--- config.mk ---
export PLATFORM = asap7
export DESIGN_NAME = bcd_counter_ndigit
export DESIGN_NICKNAME = d
export VERILOG_FILES = /design/src/rtl/bcd_counter_pkg.sv /design/src/rtl/seg7_decoder.sv /design/src/rtl/bcd_counter_ndigit.sv
export SDC_FILE = /design/constraint.sdc
export NUM_CORES = 1
export LEC_CHECK = 0
export ABC_CLOCK_PERIOD_IN_PS = 433
export BUFFER_PORTS_ARGS = -buffer_cell BUFx2_ASAP7_75t_R
export CAP_MARGIN = 20
export CORE_ASPECT_RATIO = 0.5
export CORE_MARGIN = 2
export CORE_UTILIZATION = 52
export CORNER = TC
export DETAILED_ROUTE_END_ITERATION = 16
export PLACE_DENSITY = 0.75
export RECOVER_POWER = 100
export SYNTH_ARGS = -nofsm -noshare
export SYNTH_HDL_FRONTEND = slang
export SYNTH_HIERARCHICAL = 1
export SYNTH_MINIMUM_KEEP_SIZE = 0
export SYNTH_SLANG_ARGS = --single-unit
--- constraint.sdc ---
# times in ps, capacitances in fF
create_clock -name clock -period 433 [get_ports clock]
set_input_delay 86.6 -clock clock [delete_from_list [all_inputs] [get_ports clock]]
set_output_delay 86.6 -clock clock [all_outputs]
set_load 5 [all_outputs]
--- src/rtl/bcd_counter_pkg.sv ---
// Shared types, active-low 7-segment codes and BCD helpers for the N-digit counter.
package bcd_counter_pkg;

    typedef logic [3:0] bcd_t;

    localparam logic [6:0] SEG_0     = 7'b1000000;
    localparam logic [6:0] SEG_1     = 7'b1111001;
    localparam logic [6:0] SEG_2     = 7'b0100100;
    localparam logic [6:0] SEG_3     = 7'b0110000;
    localparam logic [6:0] SEG_4     = 7'b0011001;
    localparam logic [6:0] SEG_5     = 7'b0010010;
    localparam logic [6:0] SEG_6     = 7'b0000010;
    localparam logic [6:0] SEG_7     = 7'b1111000;
    localparam logic [6:0] SEG_8     = 7'b0000000;
    localparam logic [6:0] SEG_9     = 7'b0010000;
    localparam logic [6:0] SEG_BLANK = 7'b1111111;

    function automatic bcd_t bcd_sat(input bcd_t d);
        return (d > 4'd9) ? 4'd9 : d;
    endfunction

endpackage

--- src/rtl/seg7_decoder.sv ---
// One BCD digit to active-low 7-segment pattern (bit0=a .. bit6=g); non-decimal codes blank.
module seg7_decoder
    import bcd_counter_pkg::*;
(
    input  bcd_t       bcd_i,
    output logic [6:0] seg_o
);

    always_comb begin
        seg_o = SEG_BLANK;
        case (bcd_i)
            4'd0: seg_o = SEG_0;
            4'd1: seg_o = SEG_1;
            4'd2: seg_o = SEG_2;
            4'd3: seg_o = SEG_3;
            4'd4: seg_o = SEG_4;
            4'd5: seg_o = SEG_5;
            4'd6: seg_o = SEG_6;
            4'd7: seg_o = SEG_7;
            4'd8: seg_o = SEG_8;
            4'd9: seg_o = SEG_9;
            default: seg_o = SEG_BLANK;
        endcase
    end

endmodule

--- src/rtl/bcd_counter_ndigit.sv ---
// N-digit BCD up/down counter with prescaler, clear/load, wrap pulse and 7-segment drive.
// Optional leading-zero blanking: define BCD_COUNTER_LEADING_ZERO_BLANK_EN.
module bcd_counter_ndigit
    import bcd_counter_pkg::*;
#(
    parameter int NDIG        = 4,
    parameter int CLK_FREQ_HZ = 50_000_000,
    parameter int TICK_HZ     = 10
) (
    input  logic              clock,
    input  logic              reset,
    input  logic              enable,
    input  logic              up_down,
    input  logic              clear,
    input  logic              load,
    input  logic [4*NDIG-1:0] load_value,
    output logic [4*NDIG-1:0] digits,
    output logic [7*NDIG-1:0] segments,
    output logic              tick,
    output logic              wrap
);

    localparam int DIV = CLK_FREQ_HZ / TICK_HZ;
    localparam int PW  = (DIV > 1) ? $clog2(DIV) : 1;
    localparam logic [PW-1:0] PRE_LAST = PW'(DIV - 1);

    generate
        if (DIV < 1 || NDIG < 1 || NDIG > 8) begin : g_bad_cfg
            $error("bcd_counter_ndigit: need CLK_FREQ_HZ/TICK_HZ >= 1 and NDIG in 1..8");
        end
    endgenerate

    logic [PW-1:0]   pre_q, pre_d;
    bcd_t [NDIG-1:0] dig_q, dig_d;
    bcd_t [NDIG-1:0] inc, dec, ldv;
    logic            tick_q, tick_d, wrap_q, wrap_d;
    logic            step, cy, bw;

    assign step = enable && (pre_q == PRE_LAST);

    // Ripple carry/borrow across digits; carry out of the top digit is the wrap.
    always_comb begin
        cy = 1'b1;
        bw = 1'b1;
        for (int i = 0; i < NDIG; i++) begin
            inc[i] = dig_q[i];
            dec[i] = dig_q[i];
            ldv[i] = bcd_sat(load_value[4*i +: 4]);
            if (cy) begin
                if (dig_q[i] == 4'd9) inc[i] = 4'd0;
                else begin
                    inc[i] = dig_q[i] + 4'd1;
                    cy     = 1'b0;
                end
            end
            if (bw) begin
                if (dig_q[i] == 4'd0) dec[i] = 4'd9;
                else begin
                    dec[i] = dig_q[i] - 4'd1;
                    bw     = 1'b0;
                end
            end
        end
    end

    always_comb begin
        pre_d  = pre_q;
        dig_d  = dig_q;
        tick_d = 1'b0;
        wrap_d = 1'b0;
        if (enable) pre_d = step ? '0 : pre_q + PW'(1);
        if (clear) begin
            dig_d = '0;
            pre_d = '0;
        end else if (load) begin
            dig_d = ldv;
        end else if (step) begin
            dig_d  = up_down ? inc : dec;
            tick_d = 1'b1;
            wrap_d = up_down ? cy : bw;
        end
    end

    always_ff @(posedge clock or negedge reset) begin
        if (!reset) begin
            pre_q  <= '0;
            dig_q  <= '0;
            tick_q <= 1'b0;
            wrap_q <= 1'b0;
        end else begin
            pre_q  <= pre_d;
            dig_q  <= dig_d;
            tick_q <= tick_d;
            wrap_q <= wrap_d;
        end
    end

    assign digits = dig_q;
    assign tick   = tick_q;
    assign wrap   = wrap_q;

    logic [NDIG-1:0] lit;
`ifdef BCD_COUNTER_LEADING_ZERO_BLANK_EN
    logic seen;
    // Scan from the top: a digit is lit once any digit at or above it is non-zero; digit 0 always lit.
    always_comb begin
        seen = 1'b0;
        lit  = '0;
        for (int i = NDIG - 1; i >= 0; i--) begin
            seen   = seen | (dig_q[i] != 4'd0);
            lit[i] = seen || (i == 0);
        end
    end
`else
    assign lit = '1;
`endif

    logic [NDIG-1:0][6:0] seg_raw;

    generate
        for (genvar g = 0; g < NDIG; g++) begin : g_dig
            seg7_decoder u_dec (
                .bcd_i (dig_q[g]),
                .seg_o (seg_raw[g])
            );
            assign segments[7*g +: 7] = lit[g] ? seg_raw[g] : SEG_BLANK;
        end
    endgenerate

endmodule

* After elaboration in Yosys (flattened, before gate mapping)
Memory sizes are Yosys's and may differ from the RTL's.
Index checks and enable logic that the tools add are counted.
** Word-level totals
- Register bits after elaboration :: 41
- Latch bits :: 0
- Bits in writable memories :: 0
- Bits in read-only memories :: 448
- Input bits :: 22
- Output and inout port bits :: 46
- Word-level logic and storage cells :: 91
- Memories kept :: 4
** Cells by class
- Add/sub/neg operators :: 9
- Multiply operators :: 0
- Divide/modulo/power cells :: 0
- $lt $le $gt $ge :: 4
- Equal/unequal tests :: 8
- Shift-type cells :: 0
- Multiplexer cells :: 46
- Bitwise operators :: 0
- Reductions and logical operators :: 13
** Memory list
- (name not given) :: depth 16, width 7, read ports 1, clocked after Yosys merged registers in 0, write ports 0, line seg7_decoder.sv:11 : case (bcd_i)
- (name not given) :: depth 16, width 7, read ports 1, clocked after Yosys merged registers in 0, write ports 0, line seg7_decoder.sv:11
- (name not given) :: depth 16, width 7, read ports 1, clocked after Yosys merged registers in 0, write ports 0, line seg7_decoder.sv:11
- (name not given) :: depth 16, width 7, read ports 1, clocked after Yosys merged registers in 0, write ports 0, line seg7_decoder.sv:11
** Operators by type and width (count)
- 2-to-1 mux 4 bit :: 18
- 2-to-1 mux 23 bit :: 3
- 2-to-1 mux 16 bit :: 4
- adder 23 x 1 -> 23 bit, second input constant :: 1
- equality test 23 bit, second input constant :: 1
- 2-to-1 mux 1 bit :: 21
- adder 4 x 1 -> 4 bit, second input constant :: 4
- equality test 4 bit, second input constant :: 4
- > comparator 4 bit, second input constant :: 4
- zero test 4 bit :: 4
- subtractor 4 x 1 -> 4 bit, second input constant :: 4
- inequality test 4 x 1 -> 1 bit, second input constant :: 3
- nonzero test 4 bit :: 3
- AND reduction 3 bit :: 3
- nonzero test 3 bit :: 1
- nonzero test 2 bit :: 1
- logical AND 1 bit :: 1

* Depth between registers and ports, before layout
Gate-level depths: netlist (run 1).
- Depth after elaboration :: 9
- Depth in mapped cells :: 8
- Mapped depth without buffers :: 6

* By module
Netlist (run 1), hierarchy kept.
** By module, submodules not included
- bcd_counter_ndigit :: instances 1, cells an instance 365, area each 46.219 µm², sequential area each 15.542 µm²
- seg7_decoder (g_dig[2].u_dec) :: instances 1, cells an instance 25, area each 2.901 µm², sequential area each 0.000 µm²
- seg7_decoder (g_dig[0].u_dec) :: instances 1, cells an instance 25, area each 2.872 µm², sequential area each 0.000 µm²
- seg7_decoder (g_dig[1].u_dec) :: instances 1, cells an instance 26, area each 2.377 µm², sequential area each 0.000 µm²
- seg7_decoder (g_dig[3].u_dec) :: instances 1, cells an instance 25, area each 2.260 µm², sequential area each 0.000 µm²

* Least setup slack after synthesis (run 1)
OpenSTA, ideal clock, no wires.
- Path type :: reg2reg
- Start :: register pre_q[0]
- End :: register pre_q[17]
- Setup time :: 18.5 ps
- Data arrival time :: 320.9 ps
- Required time :: 414.5 ps
- Setup slack :: 93.6 ps
- Cell stages (with the launch flop) :: 8
- Path buffers :: 1
- Clock period less this slack :: 339.4 ps
- Path through :: DFFASRHQNx1 -> OR3x2 -> OR4x1 -> OR5x1 -> BUFx3 -> OR3x1 -> XOR2x2 -> AND2x4
** Between the ends
- Word-level cells in the longest chain between the ends :: 5
- Elaborated cells on any way between the ends :: 6
- Classes of those cells :: add/sub: 1; eq/ne: 1; mux: 3; reduce/logical: 1
** Ends and longest elaborated chain
- start: declaration :: line bcd_counter_ndigit.sv:33 : logic [PW-1:0] pre_q, pre_d;
- start signal: assignment :: line bcd_counter_ndigit.sv:91 : pre_q <= pre_d;
- parallel branches: the longest is 2 deep, another holds adder 23 x 1 -> 23 bit
- 2-to-1 mux 23 bit * (2 in a row) :: line bcd_counter_ndigit.sv:71 : if (enable) pre_d = step ? '0 : pre_q + PW'(1);
- 2-to-1 mux 23 bit * :: line bcd_counter_ndigit.sv:72 : if (clear) begin
Mark *: on every way between the ends. The select of a mux whose other input is x is not followed.
A chain may end at the register's enable or synchronous reset.

* Final worst setup path (run 1)
- Start :: register dig_q, in the netlist digits[14]
- End :: output port segments[26]
** Between the ends
- Word-level cells in the longest chain between the ends :: 1
** Ends and longest elaborated chain
- start: declaration :: line bcd_counter_ndigit.sv:34 : bcd_t [NDIG-1:0] dig_q, dig_d;
- start signal: assignment :: line bcd_counter_ndigit.sv:92 : dig_q <= dig_d;
- memory read (16 x 7 bit)
- end: declaration :: line bcd_counter_ndigit.sv:18 : output logic [7*NDIG-1:0] segments,
No other way between the ends.

==> impl_results.md, run 1 <==
* Reg2Reg Depth at 6
* Largest net degree at the start of global routing at 42
* Clock Skew at 3.62 ps
* CTS Root Cell: BUFx4
* Distinct cells, synth at 42
* Vias at 4668
* Cts repair resizes at 0
* Arrival @ worst endpoint at 334 ps
* Die Area at 213 um^2
* Seq/Total Area, Yosys at 0.274
* Cell Area, Synth at 56.6 um^2
* GR Layer Usage M2 at 0.177
* ANT nets after route at 0
* CTS HTree Levels at 2
* Post-CTS setup buffer count at 0
* Library cell with the largest summed area after synthesis: DFFASRHQNx1
* Register Area at 15.5 um^2
* Syn avg cell area at 0.122 um^2
* Crit-path cells: INVx1 > INVx1 > AND3x1 > AO221x2 > BUFx2
* Max-slew violations at 0
* Commonest non-fill, non-tap cell in the layout: BUFx2
* PortBufs at 67
* Slew margin rel. at 0.442
* Final hold viol count at 0
* Drt first pass iters at 2
* Cts hold-fix bufs at 0
* Multi-input combinational cell area at 35.8 um^2
* Hold Crit Depth at 3
* Die width at 18.8 um
* Worst reg2reg setup slack at 68 ps
* Detailed Place HPWL at 930 um
* Top-area cell type share of the netlist area at 0.274
* RR Endpoint: pre_q[17]
* Synth warn at 36
* M3 WL at 531 um
* Vias per cell at 7.68
* Syn-to-layout area delta at 11.5%
* Worst Path Class, Setup: reg2out
* Syn Inst Count at 466
* DRC Markers at 0
* GP Congestion at 0.534
* Die height at 11.4 um
* Final period utilization at 0.971
* Share of cells above drive strength 1 at 0.329
* CTS clock-pin slew for the worst setup and hold paths at 24 ps
* Worst EP required at 346 ps
* WL M2 at 513 um
* Max stage delay cell, worst path: DFFASRHQNx1
* M4 Wirelength at 120 um
* Crit path buffers/inverters at 3
* Hold path endpoint: digits[1]
* Fin nets at 578
* CTS sink cnt at 41
* Io pins at 68
* CP startpoint kind: register
* Synth top area cells: DFFASRHQNx1 27%, AO21x1 6.0%, OR3x1 5.3%
* Worst-case clock buffer depth at 2
* DR WL/cell at 2.00 um
* CTS tree: built
* Crit. Startpoint: digits[14]
* RSZ-0062 raised after global routing: no
* Slew @ Worst Pin at 179 ps
* Leakage power at 0.0487 uW
* Total Power at 324 uW
* Most Frequent Cell on Critical Path: INVx1
* Outcome: finished clean
* Setup TNS at 0 ps
* MaxCap Viol Count at 0
* Max FO, Critical Path at 12
* Worst r2r src: pre_q[0]
* Final setup viols at 0
* Seq cells post-synth at 41
* HP Start: load_value[1]
* Clk Latency, worst-skew pair at 57 ps
* GR Overflow Total at 0
* HP Class: in2reg
* Fillers at 611
* Ant diodes at 0
* Initial Utilization at 0.549
* CP max stage delay at 89 ps
* Row count at 26
* Minimum clock period at 420 ps
* Initial DRC count at 140
* Std-Cell Core Area at 103 um^2
* Endpoint kind of the worst setup timing path: output port
* Fmax at 2.38 GHz
* Maximum VDD drop at 0.00208 V
* M3 usage at 0.121
* Grt peak-use layer: M2
* GR M4 Demand/Resource at 0.0142
* Vias in the first global route at 4008
* Post-Route WL at 1.22 mm
* Tot GR Track Use at 0.0678
* P per Cell Area at 5120 nW/um^2
* First-pass GRT wire length at 1.94 mm
* CTS Buf Count at 5
* Top Family by Delay on Critical Path: buffers and inverters
* Most frequent cells in the layout: 72 x BUFx2, 44 x INVx1, 41 x DFFASRHQNx1, 41 x TIEHIx1, 39 x AO21x1
-- synth_stat cells, drive strengths merged --
cell,instances
INV,46
DFFASRHQN,41
AO21,39
OR3,35
BUF,32
NAND2,30
OA21,28
AND2,27
AND3,25
AND4,25
NOR2,21
OR2,19
OR4,14
OAI22,13
OAI21,9
XOR2,9
AOI21,8
XNOR2,8
AO32,6
AO22,5
AOI211,4
OA211,4
AND5,3
AOI22,3
OR5,3
AO221,2
OA22,2
NAND3,1
NOR3,1
OA222,1
OA33,1
TIEHI,1
-- flip-flops by register name, summed over array words and instances, names as in the netlist --
register  count
pre_q        23
wrap          1
tick          1
digits       16
-- through the flow --
stage | worst slack, ps | util | cell area (um^2) | instances | hold slack, ps
final | 12.7 | 0.612 | 63.1 | 608 | 52.2
after global routing | 0.0200 | 0.612 | 63.1 | 608 | 51.1
after CTS | 12.9 | 0.615 | 63.5 | 608 | 51.2
after detailed placement | 78.9 | 0.608 | 62.7 | 601 | 64.2
after global placement | 83.7 | 0.608 | 62.7 | 601 | 63.1
after floorplan | 93.6 | - | 58.4 | 506 | 60.7
-- report_power, final --
group / leakage, uW / internal [uW] / total [uW] / switching (uW)
clock: 0.000904 / 30.9 / 65.5 / 34.6
combinational: 0.0418 / 72.1 / 175 / 103
sequential: 0.00605 / 73.4 / 82.9 / 9.47
-- layout make-up --
| cell class | instances | share of cell area |
|---|---|---|
| Timing Repair Buffer | 75 | 0.0875 |
| Clock buffer | 7 | 0.0120 |
| Inverter | 46 | 0.0346 |
| Tie cell | 41 | 0.0284 |
| Multi-Input combinational cell | 346 | 0.567 |
| Tap cell | 52 | 0.0240 |
| Sequential cell | 41 | 0.246 |
-- layer usage --
metal | vias to the layer above | share of wire
M1 | 1790 | -
M2 | 2581 | 0.42
M3 | 255 | 0.44
M4 | 42 | 0.099
M5 | 0 | 0.040
M6 | 0 | 0
M7 | - | 0
-- worst max path at each step --
stage	cells after the start	to	slack, ps
2_1_floorplan	7	pre_q[17]	94
3_3_place_gp	5	segments[26]	84
3_5_place_dp	5	segments[26]	79
4_1_cts	5	segments[26]	13
5_1_grt	5	segments[26]	0.02
6_report	5	segments[26]	13
-- logic make-up after synthesis --
kind of cell / count (synthesis) / synth area share
and+or+nand+nor: 204 / 0.341
AOI/OAI and AO/OA: 125 / 0.248
buffers and inverters: 78 / 0.0878
DFF: 41 / 0.274
xor gates and xnor gates: 17 / 0.0487
other: 1 / 0.000772
-- worst reg2reg max path, stage delays in order (launching register included) --
cell	delay [ps]
DFFASRHQNx1	74
OR3x1	55
OR4x1	56
OR5x1	72
OR3x1	38
XOR2x2	35
AND2x4	18
Power figures use the tool's default switching activity.
==> run 2, diff against run 1 <==
--- a/config.mk
+++ b/config.mk
@@ -9,7 +9,6 @@
 export BUFFER_PORTS_ARGS = -buffer_cell BUFx2_ASAP7_75t_R
 export CAP_MARGIN = 20
 export CORE_ASPECT_RATIO = 0.5
-export CORE_MARGIN = 2
 export CORE_UTILIZATION = 52
 export CORNER = TC
 export DETAILED_ROUTE_END_ITERATION = 16
==> run 2 against run 1 <==
Cell count increased by 0.49%. Clock skew increased by 0.42 ps. Highest routed layer unchanged. Clock power increased by 2%. Critical endpoint is now segments[10]. Largest cell class unchanged.
==> impl_results.md, run 2 (synthesis results as in run 1) <==
* Commonest non-fill, non-tap cell in the layout: BUFx2
* Clk Latency, worst-skew pair at 56 ps (about the same)
* Internal at 177 uW (+0.17%)
* Multi-input combinational cell area at 35.8 um^2 (unchanged)
* Worst EP required at 346 ps (about the same)
* Clock power frac at 0.205 (+0.002)
* Die Area at 157 um^2 (-26%)
* Post-CTS setup buffer count at 0 (unchanged)
* Clock Skew at 4.04 ps (+0.421 ps)
* CP max stage delay at 88 ps (-2 ps)
* DRC Markers at 0 (unchanged)
* Ant diodes at 0 (unchanged)
* Fillers at 602 (-1.5%)
* Crit-path cells: INVx1 > OR2x2 > AND2x4 > OR4x1 > BUFx2
* Max stage delay cell, worst path: DFFASRHQNx1
* MaxCap Viol Count at 0 (unchanged)
* Reg2Reg Depth at 6 (unchanged)
* Cts repair resizes at 0 (unchanged)
* Flop pwr share at 0.253 (-0.003)
* CTS Root Cell: BUFx4
* Drt first pass iters at 4 (+2)
* Post-DP Area at 62.8 um^2 (+0.23%)
* Initial DRC count at 123 (-12%)
* Final hold viol count at 0 (unchanged)
* Hold Crit Depth at 3 (unchanged)
* Outcome: finished clean
* HP Class: in2reg
* Final worst slack at 11.2 ps (-1.52 ps)
* Final period utilization at 0.974 (+0.00352)
* Initial Utilization at 0.529 (-0.0203)
* CTS Buf Count at 5 (unchanged)
* Gate power share at 0.542 (about the same)
* Net Switching at 147 uW (+0.25%)
* Detailed Place HPWL at 862 um (-7.3%)
* Post-layout util at 0.591 (-0.0215)
* CTS clock-pin slew for the worst setup and hold paths at 24 ps (about the same)
* Max reg flops at 23 (unchanged)
* Most frequent cells in the layout: 73 x BUFx2, 44 x INVx1, 41 x DFFASRHQNx1, 41 x TIEHIx1, 39 x AO21x1
* GP Congestion at 0.544 (+2.0%)
* CTS HTree Levels at 2 (unchanged)
* Syn-to-layout area delta at 11.7%
* Fmax at 2.37 GHz (-0.36%)
* Max FO, Critical Path at 14 (+2)
* Vias in the first global route at 3997 (-0.27%)
* First-pass GRT wire length at 1.86 mm (-3.9%)
* Switching share of total power at 0.455 (about the same)
* CTS tree: built
* Maximum VDD drop at 0.00215 V (+3.4%)
* CTS sink cnt at 41 (unchanged)
* DR WL/cell at 1.88 um (-6.1%)
* Worst-case clock buffer depth at 2 (unchanged)
* Setup TNS at 0 ps (unchanged)
* Slew margin rel. at 0.390 (-0.0515)
* Cts hold-fix bufs at 0 (unchanged)
* Die width at 16.8 um (-11%)
* Row count at 27 (+3.8%)
* WHS at 52.0 ps (-0.228 ps)
* GR Overflow Total at 0 (unchanged)
* Endpoint kind of the worst setup timing path: output port
* Register Area at 15.5 um^2 (unchanged)
* Tot GR Track Use at 0.0880 (+0.0202)
* Dpl ws at 79.4 ps (+0.484 ps)
* Die height at 9.38 um (-18%)
* RSZ-0062 raised after global routing: no
* Slew @ Worst Pin at 195 ps (+16.5 ps)
* PortBufs at 67 (unchanged)
* Leakage power at 0.0488 uW (+0.12%)
* CP startpoint kind: register
* Vias at 4623 (-0.96%)
* P per Cell Area at 5120 nW/um^2 (about the same)
* Largest net degree at the start of global routing at 42 (unchanged)
* Minimum clock period at 422 ps (+1.52 ps)
* Worst Path Class, Setup: reg2out
* Final setup viols at 0 (unchanged)
* ANT nets after route at 0 (unchanged)
* Std-Cell Core Area at 107 um^2 (+3.8%)
* Arrival @ worst endpoint at 335 ps (+2 ps)
* Largest Register: pre_q
* Share of cells above drive strength 1 at 0.330 (+0.00120)
* Post-Route WL at 1.15 mm (-5.6%)
* Design area at 63.3 um^2 (+0.21%)
* Io pins at 68 (unchanged)
* Fin nets at 579 (+0.17%)
* Vias per cell at 7.57 (-1.5%)
* Max-slew violations at 0 (unchanged)
-- run 2: worst paths after layout --
kind | from | end | slack (ps)
worst max register to register | pre_q[0] | pre_q[17] | 71
worst min register to register | digits[3] | digits[3] | 63
max in group asynchronous | reset | pre_q[11] | 331
worst min-delay path | load_value[1] | digits[1] | 52
min in group asynchronous | reset | digits[10] | 53
worst max-delay path | digits[6] | segments[10] | 11
-- run 2: per-stage QoR --
step	total power [uW]	instances
after floorplan	230	506
after global placement	261	604
after detailed placement	262	604
after CTS	327	611
after global routing	337	611
final	324	611
-- run 2: area by class of cell --
class	instances	area share
multi-input combinational	346	0.566
sequential	41	0.246
timing repair buffer	76	0.0885
inverter	46	0.0346
tie	41	0.0283
tap	54	0.0249
clock buffer	7	0.0120
-- run 2: power by group through the flow --
stage | clock network [uW] | logic (uW) | registers (uW)
4_1_cts | 67.4 | 178 | 81.9
3_3_place_gp | 0 | 177 | 83.9
5_1_grt | 70.6 | 183 | 82.5
3_5_place_dp | 0 | 178 | 84.1
6_report | 66.5 | 176 | 82.0
2_1_floorplan | 0 | 152 | 78.4
-- run 2: metal layers --
layer	global-route usage	vias up	wire [um]
M1	-	1793	-
M2	0.232	2488	470
M3	0.159	295	515
M4	0.0160	47	124
M5	0.0209	0	37
M6	0	0	0
M7	0	-	0
-- run 2: critical path: cells and delay by family, from the launching register on --
family,cells,cell delay (ps)
simple gates,3,98
flops,1,88
buf+inv,2,89
